### src/rtl/serial_sub_pkg.sv
// Shared types and sizing helpers for the digit-serial subtractor.
package serial_sub_pkg;

    typedef enum logic [1:0] {
        S_IDLE,
        S_RUN,
        S_DONE
    } state_t;

    function automatic int calc_ndig(input int width, input int digit);
        return width / digit;
    endfunction

    // Counter needs at least one bit even when there is a single digit.
    function automatic int calc_cnt_w(input int ndig);
        return (ndig > 1) ? $clog2(ndig) : 1;
    endfunction

endpackage

### src/rtl/serial_sub_digit.sv
// Combinational DIGIT-bit borrow-ripple subtract slice: {bo, d} = a_dig - b_dig - bi.
module sub_digit #(
    parameter int DIGIT = 2
) (
    input  logic [DIGIT-1:0] a_dig,
    input  logic [DIGIT-1:0] b_dig,
    input  logic             bi,
    output logic [DIGIT-1:0] d,
    output logic             bo
);

    assign {bo, d} = {1'b0, a_dig} - {1'b0, b_dig} - {{DIGIT{1'b0}}, bi};

endmodule

### src/rtl/serial_sub.sv
// Digit-serial subtractor, LSB digit first, one reused DIGIT-wide slice.
// Define SERIAL_SUB_SAT_EN to clamp diff to 0 when the result borrows.
module serial_sub
    import serial_sub_pkg::*;
#(
    parameter int WIDTH = 8,
    parameter int DIGIT = 2
) (
    input  logic             clk,
    input  logic             rst,
    input  logic             in_valid,
    output logic             in_ready,
    input  logic [WIDTH-1:0] a,
    input  logic [WIDTH-1:0] b,
    output logic             out_valid,
    input  logic             out_ready,
    output logic [WIDTH-1:0] diff,
    output logic             borrow
);

    localparam int NDIG  = calc_ndig(WIDTH, DIGIT);
    localparam int CNT_W = calc_cnt_w(NDIG);

    if (WIDTH < 1 || DIGIT < 1 || (WIDTH % DIGIT) != 0) begin : g_bad_params
        $error("serial_sub: DIGIT must be >= 1 and divide WIDTH");
    end

    state_t           state;
    logic [CNT_W-1:0] cnt;
    logic             borrow_reg;
    logic [WIDTH-1:0] a_sh;
    logic [WIDTH-1:0] b_sh;
    logic [DIGIT-1:0] d;
    logic             bo;
    logic [WIDTH-1:0] diff_shift;
    logic             last;

    sub_digit #(.DIGIT(DIGIT)) u_slice (
        .a_dig (a_sh[DIGIT-1:0]),
        .b_dig (b_sh[DIGIT-1:0]),
        .bi    (borrow_reg),
        .d     (d),
        .bo    (bo)
    );

    // New digit enters from the MSB side; after NDIG shifts the word is in place.
    assign diff_shift = WIDTH'({d, diff} >> DIGIT);
    assign last       = (cnt == CNT_W'(NDIG - 1));
    assign in_ready   = (state == S_IDLE);

    always_ff @(posedge clk) begin
        if (rst) begin
            state      <= S_IDLE;
            cnt        <= '0;
            borrow_reg <= 1'b0;
            out_valid  <= 1'b0;
            diff       <= '0;
            borrow     <= 1'b0;
        end else begin
            case (state)
                S_IDLE: begin
                    if (in_valid) begin
                        cnt        <= '0;
                        borrow_reg <= 1'b0;
                        state      <= S_RUN;
                    end
                end
                S_RUN: begin
                    diff       <= diff_shift;
                    borrow_reg <= bo;
                    cnt        <= cnt + CNT_W'(1);
                    if (last) begin
                        state     <= S_DONE;
                        out_valid <= 1'b1;
                        borrow    <= bo;
`ifdef SERIAL_SUB_SAT_EN
                        if (bo) diff <= '0;
`endif
                    end
                end
                S_DONE: begin
                    if (out_ready) begin
                        out_valid <= 1'b0;
                        state     <= S_IDLE;
                    end
                end
                default: state <= S_IDLE;
            endcase
        end
    end

    // Operand shift registers carry data only and need no reset.
    always_ff @(posedge clk) begin
        if (state == S_IDLE && in_valid) begin
            a_sh <= a;
            b_sh <= b;
        end else if (state == S_RUN) begin
            a_sh <= a_sh >> DIGIT;
            b_sh <= b_sh >> DIGIT;
        end
    end

endmodule

### config.mk
export PLATFORM = ihp-sg13g2
export DESIGN_NAME = serial_sub
export DESIGN_NICKNAME = d
export VERILOG_FILES = /design/src/rtl/serial_sub_pkg.sv /design/src/rtl/serial_sub_digit.sv /design/src/rtl/serial_sub.sv
export SDC_FILE = /design/constraint.sdc
export NUM_CORES = 1
export LEC_CHECK = 0
export BUFFER_PORTS_ARGS = -buffer_cell sg13g2_buf_1
export CAP_MARGIN = 0
export CORE_UTILIZATION = 54
export CTS_CLUSTER_DIAMETER = 60
export DETAILED_ROUTE_END_ITERATION = 16
export GPL_TIMING_DRIVEN = 0
export PLACE_DENSITY = 0.88
export SYNTH_ARGS = -nofsm -noshare
export SYNTH_HDL_FRONTEND = slang
export SYNTH_SLANG_ARGS = --single-unit
### constraint.sdc
create_clock -name clk -period 1.11 [get_ports clk]
set_input_delay 0.0555 -clock clk [delete_from_list [all_inputs] [get_ports clk]]
set_output_delay 0.0555 -clock clk [all_outputs]
set_load 0.1 [all_outputs]
==> results.txt, run 1 <==
Post-DR wirelength/cell -> 20.65 µm
DR WL Metal3 -> 1.955 mm
Drt drc -> 0
CTS clk-pin slew, worst paths -> 0.06 ns
Compound-gate portion of the synthesized area -> 13.00%
Share of cells above drive strength 1 -> 7.884%
Crit path max fanout -> 8
TAP cells -> 0
Bufs and invs on worst path -> 2
Fin Setup TNS -> 0 ns
Synth warn -> 1
Core area -> 4411 µm²
CP dominant cell by count -> nand2_1
CTS tree -> built
Global route total overflow -> 0
Status -> finished, final reports clean
Post-synth top flop -> dfrbpq_1
Vias per cell -> 5.170
Pre-antenna DRT Iters -> 4
Mean Syn Cell Area -> 16.88 µm²
TritonCTS Buffers -> 9
Pwr Density -> 711.5 nW/µm²
IO Pins -> 31
Most frequent cell after synthesis -> nand2_1
Largest area contributor in the netlist -> dfrbpq_1
Final cell count without fillers -> 241
Port Buffers -> 30
Most frequent cells after synthesis -> nand2_1, dfrbpq_1, a22oi_1, a21oi_1, o21ai_1
Final Skew -> 0.008547 ns
Clk buf depth -> 2
Distinct cells, synth -> 23
Die H -> 103.9 µm
Maxcap violations -> 0
Largest family of logic cells by synthesized area -> simple AND/OR/NAND/NOR gates
Crit share post-route -> 93.31%
H-tree Lvls -> 3
Simple-gate share of the synthesized area -> 21.57%
Rows -> 17
Total GRT Usage -> 6.999%
ANT cells -> 0
Highest-delay cell along the critical path -> dfrbpq_1
Clock sink total -> 31
Vias in the first global route -> 1296
Post-route ant nets -> 0
Slew of the pin with the lowest slew margin -> 0.4236 ns
Max-fanout violation count -> 0
Post-synthesis xor/xnor area fraction -> 2.263%
Initial antenna violation count -> 0
Fin nets -> 262
Via count -> 1246
Syn Std Cell Area -> 2566 µm²
First-pass GRT wire length -> 8.121 mm
Setup violators final -> 0
Worst path max stage delay -> 0.25 ns
P_leak -> 87.98 nW
Top Family by Delay on Critical Path -> buffers and inverters
Mux cell area share after synthesis -> 0.7073%
Post-Synthesis Cells -> 152
Dominant cells by area after synthesis -> dfrbpq_1, nand2_1, a22oi_1, a21oi_1, o21ai_1
Clk root buf -> buf_2
RSZ-0062 raised after global routing -> no
Worst setup path class -> register to register
Crit path capture type -> register
Fin. Hold Viols -> 0
Clock latency on the worst-skew pair -> 0.24 ns
Final Max Slew Viols -> 0
Starting Density -> 58.17%
Required @ worst endpoint -> 1.23 ns
CP arrival -> 1.16 ns
Synth top area share -> 59.20%
FF+latch count, synth -> 31
Fmax -> 965.5 MHz
CP cell instances -> o21ai_1 -> buf_2 -> buf_1 -> nand2_1 -> nand2_1
Min-Delay Path Class -> input pin to register
DRT Wirelength -> 4.977 mm
Final Instance Area -> 3317 µm²
Placed insts -> 219
Minimum clock period -> 1.036 ns
Iter 0 DRT Violations -> 77
CP startpoint kind -> register
DP Area -> 3055 µm²
Metal4 WL post-DR -> 54 µm
Leading registers by flop count -> a_sh (8), b_sh (8), diff (8)
Die width -> 103.9 µm
Final Wtd Congestion -> 0.4888
DRT Metal2 WL -> 2.968 mm
Dpl hpwl -> 3.825 mm
Die ar. -> 10800 µm²
Post-synthesis sequential area ratio -> 59.20%
P&R area growth vs syn -> 29.28%
Largest net degree at the start of global routing -> 9
Slew headroom -> 83.10%
VDD IR max -> 0.004850 V
-- layer usage --
metal   vias up  global-route usage [%]  part of all wire [%]
Metal4        0                       0                   1.1
Metal1      676                       -                     -
Metal3       14                   10.20                    39
Metal2      556                   18.94                    60
Metal5        -                       0                     0
-- path summary, 6_finish.rpt --
check / start / to / slack (ns) / depth (start not counted)
setup / recovery: state[0] / a_sh[1] / 0.07 / 5
hold / removal: b[2] / b_sh[2] / 0.02 / 3
setup reg to reg: state[0] / a_sh[1] / 0.07 / 5
hold reg to reg: borrow / borrow / 0.29 / 2
-- worst min-delay path, cell delays in order --
cell	delay, ns
buf_1	0.05
a22oi_1	0.05
nand2_1	0.03
-- cells by family (layout without fill, tap and decap cells) --
logic type,Yosys count,in the layout
AND/OR/NAND/NOR,71,71
AO/OA/AOI/OAI,34,34
flip-flops,31,31
buffers and inverters,10,69
XOR/XNOR,4,4
other,1,31
multiplexers,1,1
-- repair_timing --
action,CTS,global route
hold endpoints to repair,5,4
resized for setup,0,3
hold buffers,5,4
setup buffers,0,3
endpoints found under the setup margin,0,20
-- power by group --
group	internal, mW	total [mW]	switching [mW]
Combinational	0.113	0.290	0.177
Clock	0.161	0.401	0.240
Sequential	1.62	1.67	0.0447
-- layout by cell type, fill, tap and decap left out, types with 4 or more instances in the layout --
cell | synthesis | routed
a21oi_1 | 11 | 11
a22oi_1 | 12 | 12
buf_1 | 2 | 39
buf_2 | 5 | 17
dfrbpq_1 | 31 | 31
dlygate4sd3_1 | 0 | 9
inv_1 | 3 | 4
nand2_1 | 50 | 50
nand2b_1 | 4 | 4
nor2_1 | 7 | 6
o21ai_1 | 10 | 10
tiehi | 1 | 31
-- per-stage QoR --
step	power, mW	hold WS [ns]	util, %	setup WS [ns]
global placement	1.922	0.2123	68.12	0.1835
floorplan	1.871	0.1169	-	0.01164
detailed placement	1.948	0.2130	69.27	0.07324
global route	2.451	0.005565	75.20	0.0007681
finish	2.360	0.02003	75.20	0.07429
CTS	2.346	0.0002592	73.10	0.03805
-- layout make-up --
cell class / count / area [µm²]
fill: 196 / 1094
clock inverter: 1 / 5.443
timing repair buffer: 49 / 442.7
sequential: 31 / 1519
multi-input combinational: 110 / 967.1
inverter: 3 / 16.33
clock buffer: 9 / 81.65
tie: 31 / 225.0
buffer: 7 / 59.88
Power figures use the tool's default switching activity.
==> inputs of run 2 (changes only) <==
ABC_AREA = 1   (was not set)
PLACE_DENSITY = 0.87   (was 0.88)
==> run 2 against run 1 <==
Net effect:
- routed wire length fell by 1.9%
- highest routed layer unchanged
- count of clock-buffer cells in the layout increased by 6
- critical path type unchanged
- critical path depth grew 5
- core utilization up 1.1 points
- synthesized cell count fell by 2.0%
- sequential power up 3%
- register-to-register slack about the same
==> results.txt, run 2 <==
CP cell instances -> inv_4 -> nor2_2 -> buf_8 -> buf_8 -> inv_8 -> nand2_2 -> buf_8 -> buf_8 -> buf_8 -> o21ai_1
Final Skew -> 0.01527 ns
Syn Std Cell Area -> 2598 µm²
Most frequent cells after synthesis -> dfrbpq_1, inv_1, o21ai_1, a21oi_1, a22oi_1
Status -> finished, final reports clean
Required @ worst endpoint -> 1.20 ns
Filler cell count -> 192
CP dominant cell by count -> buf_8
Sw frac -> 22.63%
Fin Setup TNS -> 0 ns
Clock sink total -> 31
CTS tree -> built
Pre-CTS setup slack -> -0.3992 ns
ANT cells -> 0
Min-Delay Path Class -> input pin to register
Sequential Power Share -> 65.4%
Final worst setup slack -> 0.06160 ns
First-pass GRT wire length -> 7.934 mm
Max-fanout violation count -> 0
Share of cells above drive strength 1 -> 13.39%
Most common cell after layout, fill and taps aside -> buf_1
Fin. Hold Viols -> 0
P&R area growth vs syn -> 29.54%
Maxcap violations -> 0
Dpl hpwl -> 3.644 mm
Distinct cells, synth -> 22
TAP cells -> 0
Starting Density -> 58.91%
Leading registers by flop count -> a_sh (8), b_sh (8), diff (8)
Port Buffers -> 30
Worst setup path class -> register to register
Pre-antenna DRT Iters -> 4
Mean Syn Cell Area -> 17.44 µm²
Post-synth top flop -> dfrbpq_1
IO Pins -> 31
Mux cell area share after synthesis -> 0%
Rows -> 17
CP arrival -> 1.14 ns
RSZ-0062 raised after global routing -> no
Highest-delay cell along the critical path -> dfrbpq_2
CTS clk-pin slew, worst paths -> 0.05 ns
Final Wtd Congestion -> 0.4919
VDD IR max -> 0.007386 V
Crit path max fanout -> 8
Slew of the pin with the lowest slew margin -> 0.4290 ns
Fin nets -> 254
Iter 0 DRT Violations -> 94
Clk buf depth -> 2
Setup violators final -> 0
Die ar. -> 10890 µm²
TritonCTS Buffers -> 9
Crit share post-route -> 94.45%
Post-synthesis sequential area ratio -> 58.46%
Crit path capture type -> register
Most frequent cells in the layout -> buf_1, tiehi, dfrbpq_1
Drt drc -> 0
Top Family by Delay on Critical Path -> buffers and inverters
DRT Wirelength -> 4.882 mm
Worst path max stage delay -> 0.21 ns
Post-Synthesis Cells -> 149
Total GRT Usage -> 6.819%
H-tree Lvls -> 3
Global route total overflow -> 0
Comb power frac -> 16.3%
Post-route ant nets -> 0
Vias in the first global route -> 1293
Final Max Slew Viols -> 0
Die width -> 104.4 µm
Synth top area share -> 58.46%
Synth warn -> 1
Core area -> 4411 µm²
P_leak -> 86.08 nW
Largest area contributor in the netlist -> dfrbpq_1
Most frequent cell after synthesis -> dfrbpq_1
Compound-gate portion of the synthesized area -> 20.80%
Initial antenna violation count -> 0
Largest family of logic cells by synthesized area -> compound AO/OA/AOI/OAI gates
NetSw -> 0.5950 mW
CP startpoint kind -> register
Slew headroom -> 82.89%
Internal Dissipation -> 2.034 mW
Simple-gate share of the synthesized area -> 8.870%
Die H -> 104.4 µm
FF+latch count, synth -> 31
Post-DR wirelength/cell -> 20.43 µm
Vias per cell -> 5.205
Via count -> 1244
Fmax -> 953.8 MHz
Clock latency on the worst-skew pair -> 0.24 ns
Largest net degree at the start of global routing -> 9
Bufs and invs on worst path -> 7
Dominant cells by area after synthesis -> dfrbpq_1, o21ai_1, inv_1, a21oi_1, a22oi_1
Minimum clock period -> 1.048 ns
Pwr Density -> 781.1 nW/µm²
Post-synthesis xor/xnor area fraction -> 0.5588%
Clock power share -> 18.3%
Clk root buf -> buf_2
==> run 2: final timing paths <==
check	start	to	slack, ns	cells after the start
worst max-delay path	state[0]	a_sh[7]	0.06	10
worst min-delay path	a[7]	a_sh[7]	0.02	3
worst max register to register	state[0]	a_sh[7]	0.06	10
worst min register to register	cnt[1]	cnt[1]	0.30	2
==> run 2: worst min-delay path, cell delays in order <==
cell and delay (ns):
buf_1 0.05, nand2_1 0.04, o21ai_1 0.06
==> run 2: routing by layer <==
layer   wire (µm)  up-vias  GRT usage [%]
Metal5          0        -              0
Metal4        120        0              0
Metal3       2091       21          9.886
Metal2       2670      563          18.51
Metal1          -      660              -
==> run 2: cells by family (layout without fill, tap and decap cells) <==
| kind of cell | after synthesis | count (layout) |
|---|---|---|
| other cells | 1 | 31 |
| compound gates | 56 | 56 |
| buf+inv | 35 | 95 |
| flops | 31 | 31 |
| simple gates | 25 | 25 |
| xor+xnor | 1 | 1 |
==> run 2: cell type report <==
cell class / instances / area [µm²] / share of cell area, %
flip-flops and latches: 31 / 1522 / 45.23
clock inverters: 1 / 5.443 / 0.1617
tie cells: 31 / 225.0 / 6.685
plain buffers: 5 / 103.4 / 3.073
inverters: 30 / 186.9 / 5.553
clock buffers: 15 / 125.2 / 3.720
repair buffers: 44 / 408.2 / 12.13
multi-input cells: 82 / 789.3 / 23.45
==> run 2: power by group through the flow <==
| stage | Combinational, mW | Sequential [mW] | Clock [mW] |
|---|---|---|---|
| final | 0.428 | 1.72 | 0.481 |
| after global placement | 0.365 | 1.73 | 0 |
| after detailed placement | 0.388 | 1.74 | 0 |
| after floorplan | 0.215 | 1.81 | 0 |
| after CTS | 0.409 | 1.72 | 0.498 |
| after global routing | 0.470 | 1.73 | 0.551 |
==> run 2: through the flow <==
step | std cells | power (mW) | cell area, µm² | utilization (%) | hold slack (ns)
global placement | 209 | 2.098 | 3039 | 68.90 | 0.2173
detailed placement | 216 | 2.128 | 3090 | 70.05 | 0.2223
global route | 239 | 2.747 | 3366 | 76.31 | 0.002015
finish | 239 | 2.629 | 3366 | 76.31 | 0.01627
floorplan | 179 | 2.028 | 2821 | - | 0.1082
CTS | 235 | 2.625 | 3302 | 74.87 | 0.004207
==> run 2: what timing repair did <==
item                                    CTS  global route
hold buffers                              3             1
resized for setup                         8             5
cloned                                    0             0
endpoints found under the hold margin     3             1
setup buffers                             0             3
endpoints found under the setup margin   27             9
pin swaps                                 0             1
==> inputs of run 3 (changes only) <==
CORE_UTILIZATION = 49   (was 54)
PLACE_DENSITY = 0.85   (was 0.87)
clock period = 0.9 ns   (was 1.11 ns; I/O delays follow)
==> run 3 against run 2 <==
Net effect:
- the run now ends with setup timing unresolved
- total power increased by 35%
- sequential cell count stayed put
- count of clock-buffer cells in the layout down 1
- clock skew fell by 0.0039 ns
- largest cell class unchanged
- die area rose by 6.7%
==> results.txt, run 3 (synthesized netlist as in run 2, its figures left out) <==
Bufs and invs on worst path -> 3
Rows -> 18
Top Family by Delay on Critical Path -> simple AND/OR/NAND/NOR gates
Drt drc -> 0
Port Buffers -> 30
Worst setup path class -> register to register
Failing checks -> setup timing
Fin nets -> 269
Fin. Hold Viols -> 0
Fin Setup TNS -> -0.1131 ns
Global route total overflow -> 0
Pre-CTS setup slack -> -0.6014 ns
VDD IR max -> 0.008300 V
Clk root buf -> buf_4
Vias per cell -> 5.130
Max-fanout violation count -> 0
Filler cell count -> 202
Slew headroom -> 83.15%
P_leak -> 108.4 nW
Status -> finished, violations left
IO Pins -> 31
TAP cells -> 0
DRT Wirelength -> 5.413 mm
Required @ worst endpoint -> 1.00 ns
Core Util, Final -> 74.50%
First-pass GRT wire length -> 8.575 mm
Crit path capture type -> register
RSZ-0062 raised after global routing -> yes
CTS tree -> built
Vias in the first global route -> 1348
Core area -> 4932 µm²
DP Area -> 3092 µm²
Final Max Slew Viols -> 0
Post-route ant nets -> 0
Total GRT Usage -> 7.110%
Most common cell after layout, fill and taps aside -> buf_1
CP startpoint kind -> register
Post-DR wirelength/cell -> 21.40 µm
Final worst setup slack -> -0.03277 ns
Highest-delay cell along the critical path -> dfrbpq_2
Pre-antenna DRT Iters -> 4
Final Instance Area -> 3674 µm²
Power consumption -> 3.544 mW
Slew of the pin with the lowest slew margin -> 0.4224 ns
Share of cells above drive strength 1 -> 15.42%
Die width -> 107.8 µm
CP cell instances -> inv_4 -> nor2_2 -> buf_16 -> inv_8 -> nor3_2 -> o21ai_1 -> a21oi_2
Worst path max stage delay -> 0.21 ns
Register area -> 1522 µm²
Largest net degree at the start of global routing -> 9
Crit path max fanout -> 4
Clk buf depth -> 2
Die ar. -> 11630 µm²
TritonCTS Buffers -> 9
Final Wtd Congestion -> 0.4975
Maxcap violations -> 0
P&R area growth vs syn -> 41.41%
Dpl hpwl -> 3.425 mm
Most frequent cells in the layout -> buf_1, tiehi, dfrbpq_1
Setup violators final -> 8
Area occupied by multi-input gates -> 803.8 µm²
Fmax -> 1072 MHz
H-tree Lvls -> 3
Clock sink total -> 31
CTS clk-pin slew, worst paths -> 0.05 ns
Clock latency on the worst-skew pair -> 0.22 ns
Via count -> 1298
Iter 0 DRT Violations -> 149
Minimum clock period -> 0.9328 ns
Min-Delay Path Class -> input pin to register
Pwr Density -> 964.7 nW/µm²
Starting Density -> 52.69%
Initial antenna violation count -> 0
ANT cells -> 0
CP arrival -> 1.04 ns
Final Skew -> 0.01138 ns
Die H -> 107.8 µm
Leading registers by flop count -> a_sh (8), b_sh (8), diff (8)
Crit share post-route -> 103.6%
[run 3: cell types whose count changed in the layout (fill, tap and decap cells not counted)]
cell | before | now
buf_16 | 0 | 4
a21oi_2 | 2 | 4
inv_1 | 28 | 27
buf_1 | 41 | 52
buf_2 | 12 | 2
nor2_2 | 2 | 3
buf_8 | 7 | 6
a21oi_1 | 15 | 13
buf_4 | 0 | 10
inv_2 | 0 | 1
nor2_1 | 2 | 1
[run 3: timing repair]
| action | 4_1_cts | 5_1_grt |
|---|---|---|
| resized for setup | 23 | 9 |
| hold endpoints to repair | 4 | 0 |
| setup buffers | 14 | 8 |
| setup endpoints to repair | 32 | 28 |
| pin swaps | 3 | 5 |
| hold buffers | 4 | 0 |
[run 3: where the power goes]
| part | total, mW | internal, mW | switching, mW |
|---|---|---|---|
| clock | 0.785 | 0.431 | 0.354 |
| sequential | 2.13 | 2.06 | 0.0725 |
| combinational | 0.626 | 0.251 | 0.375 |
| total | 3.54 | 2.74 | 0.802 |
[run 3: cell type report]
class	instances	share of cell area, %
clock inverter	1	0.1481
sequential	31	41.43
buffer	4	2.765
timing repair buffer	60	17.98
clock buffer	14	4.543
multi-input combinational	82	21.88
inverter	30	5.136
tie	31	6.123
[run 3: worst paths after layout]
kind,to,slack [ns],depth (start not counted),startpoint
setup reg to reg,borrow,-0.03,7,state[0]
hold / removal,b_sh[3],0.03,3,b[3]
hold reg to reg,b_sh[4],0.30,2,b_sh[4]
setup / recovery,borrow,-0.03,7,state[0]
[run 3: worst register-to-register path: cells and delay by family (launching register included)]
family	cells	stage delay, ns
flops	1	0.21
buf+inv	3	0.17
compound gates	2	0.20
simple gates	2	0.25
[run 3: metal layers]
metal,wire length (µm),part of all wire (%),GRT usage [%]
Metal3,2297,42,10.73
Metal4,215,4.0,0.6353
Metal2,2892,53,18.04
Metal5,8,0.15,0
[run 3: per-stage QoR]
stage / hold WS, ns / instances
floorplan: 0.09768 / 179
global placement: 0.2043 / 209
detailed placement: 0.2083 / 216
CTS: 0.01279 / 247
global route: 0.003514 / 253
finish: 0.02583 / 253
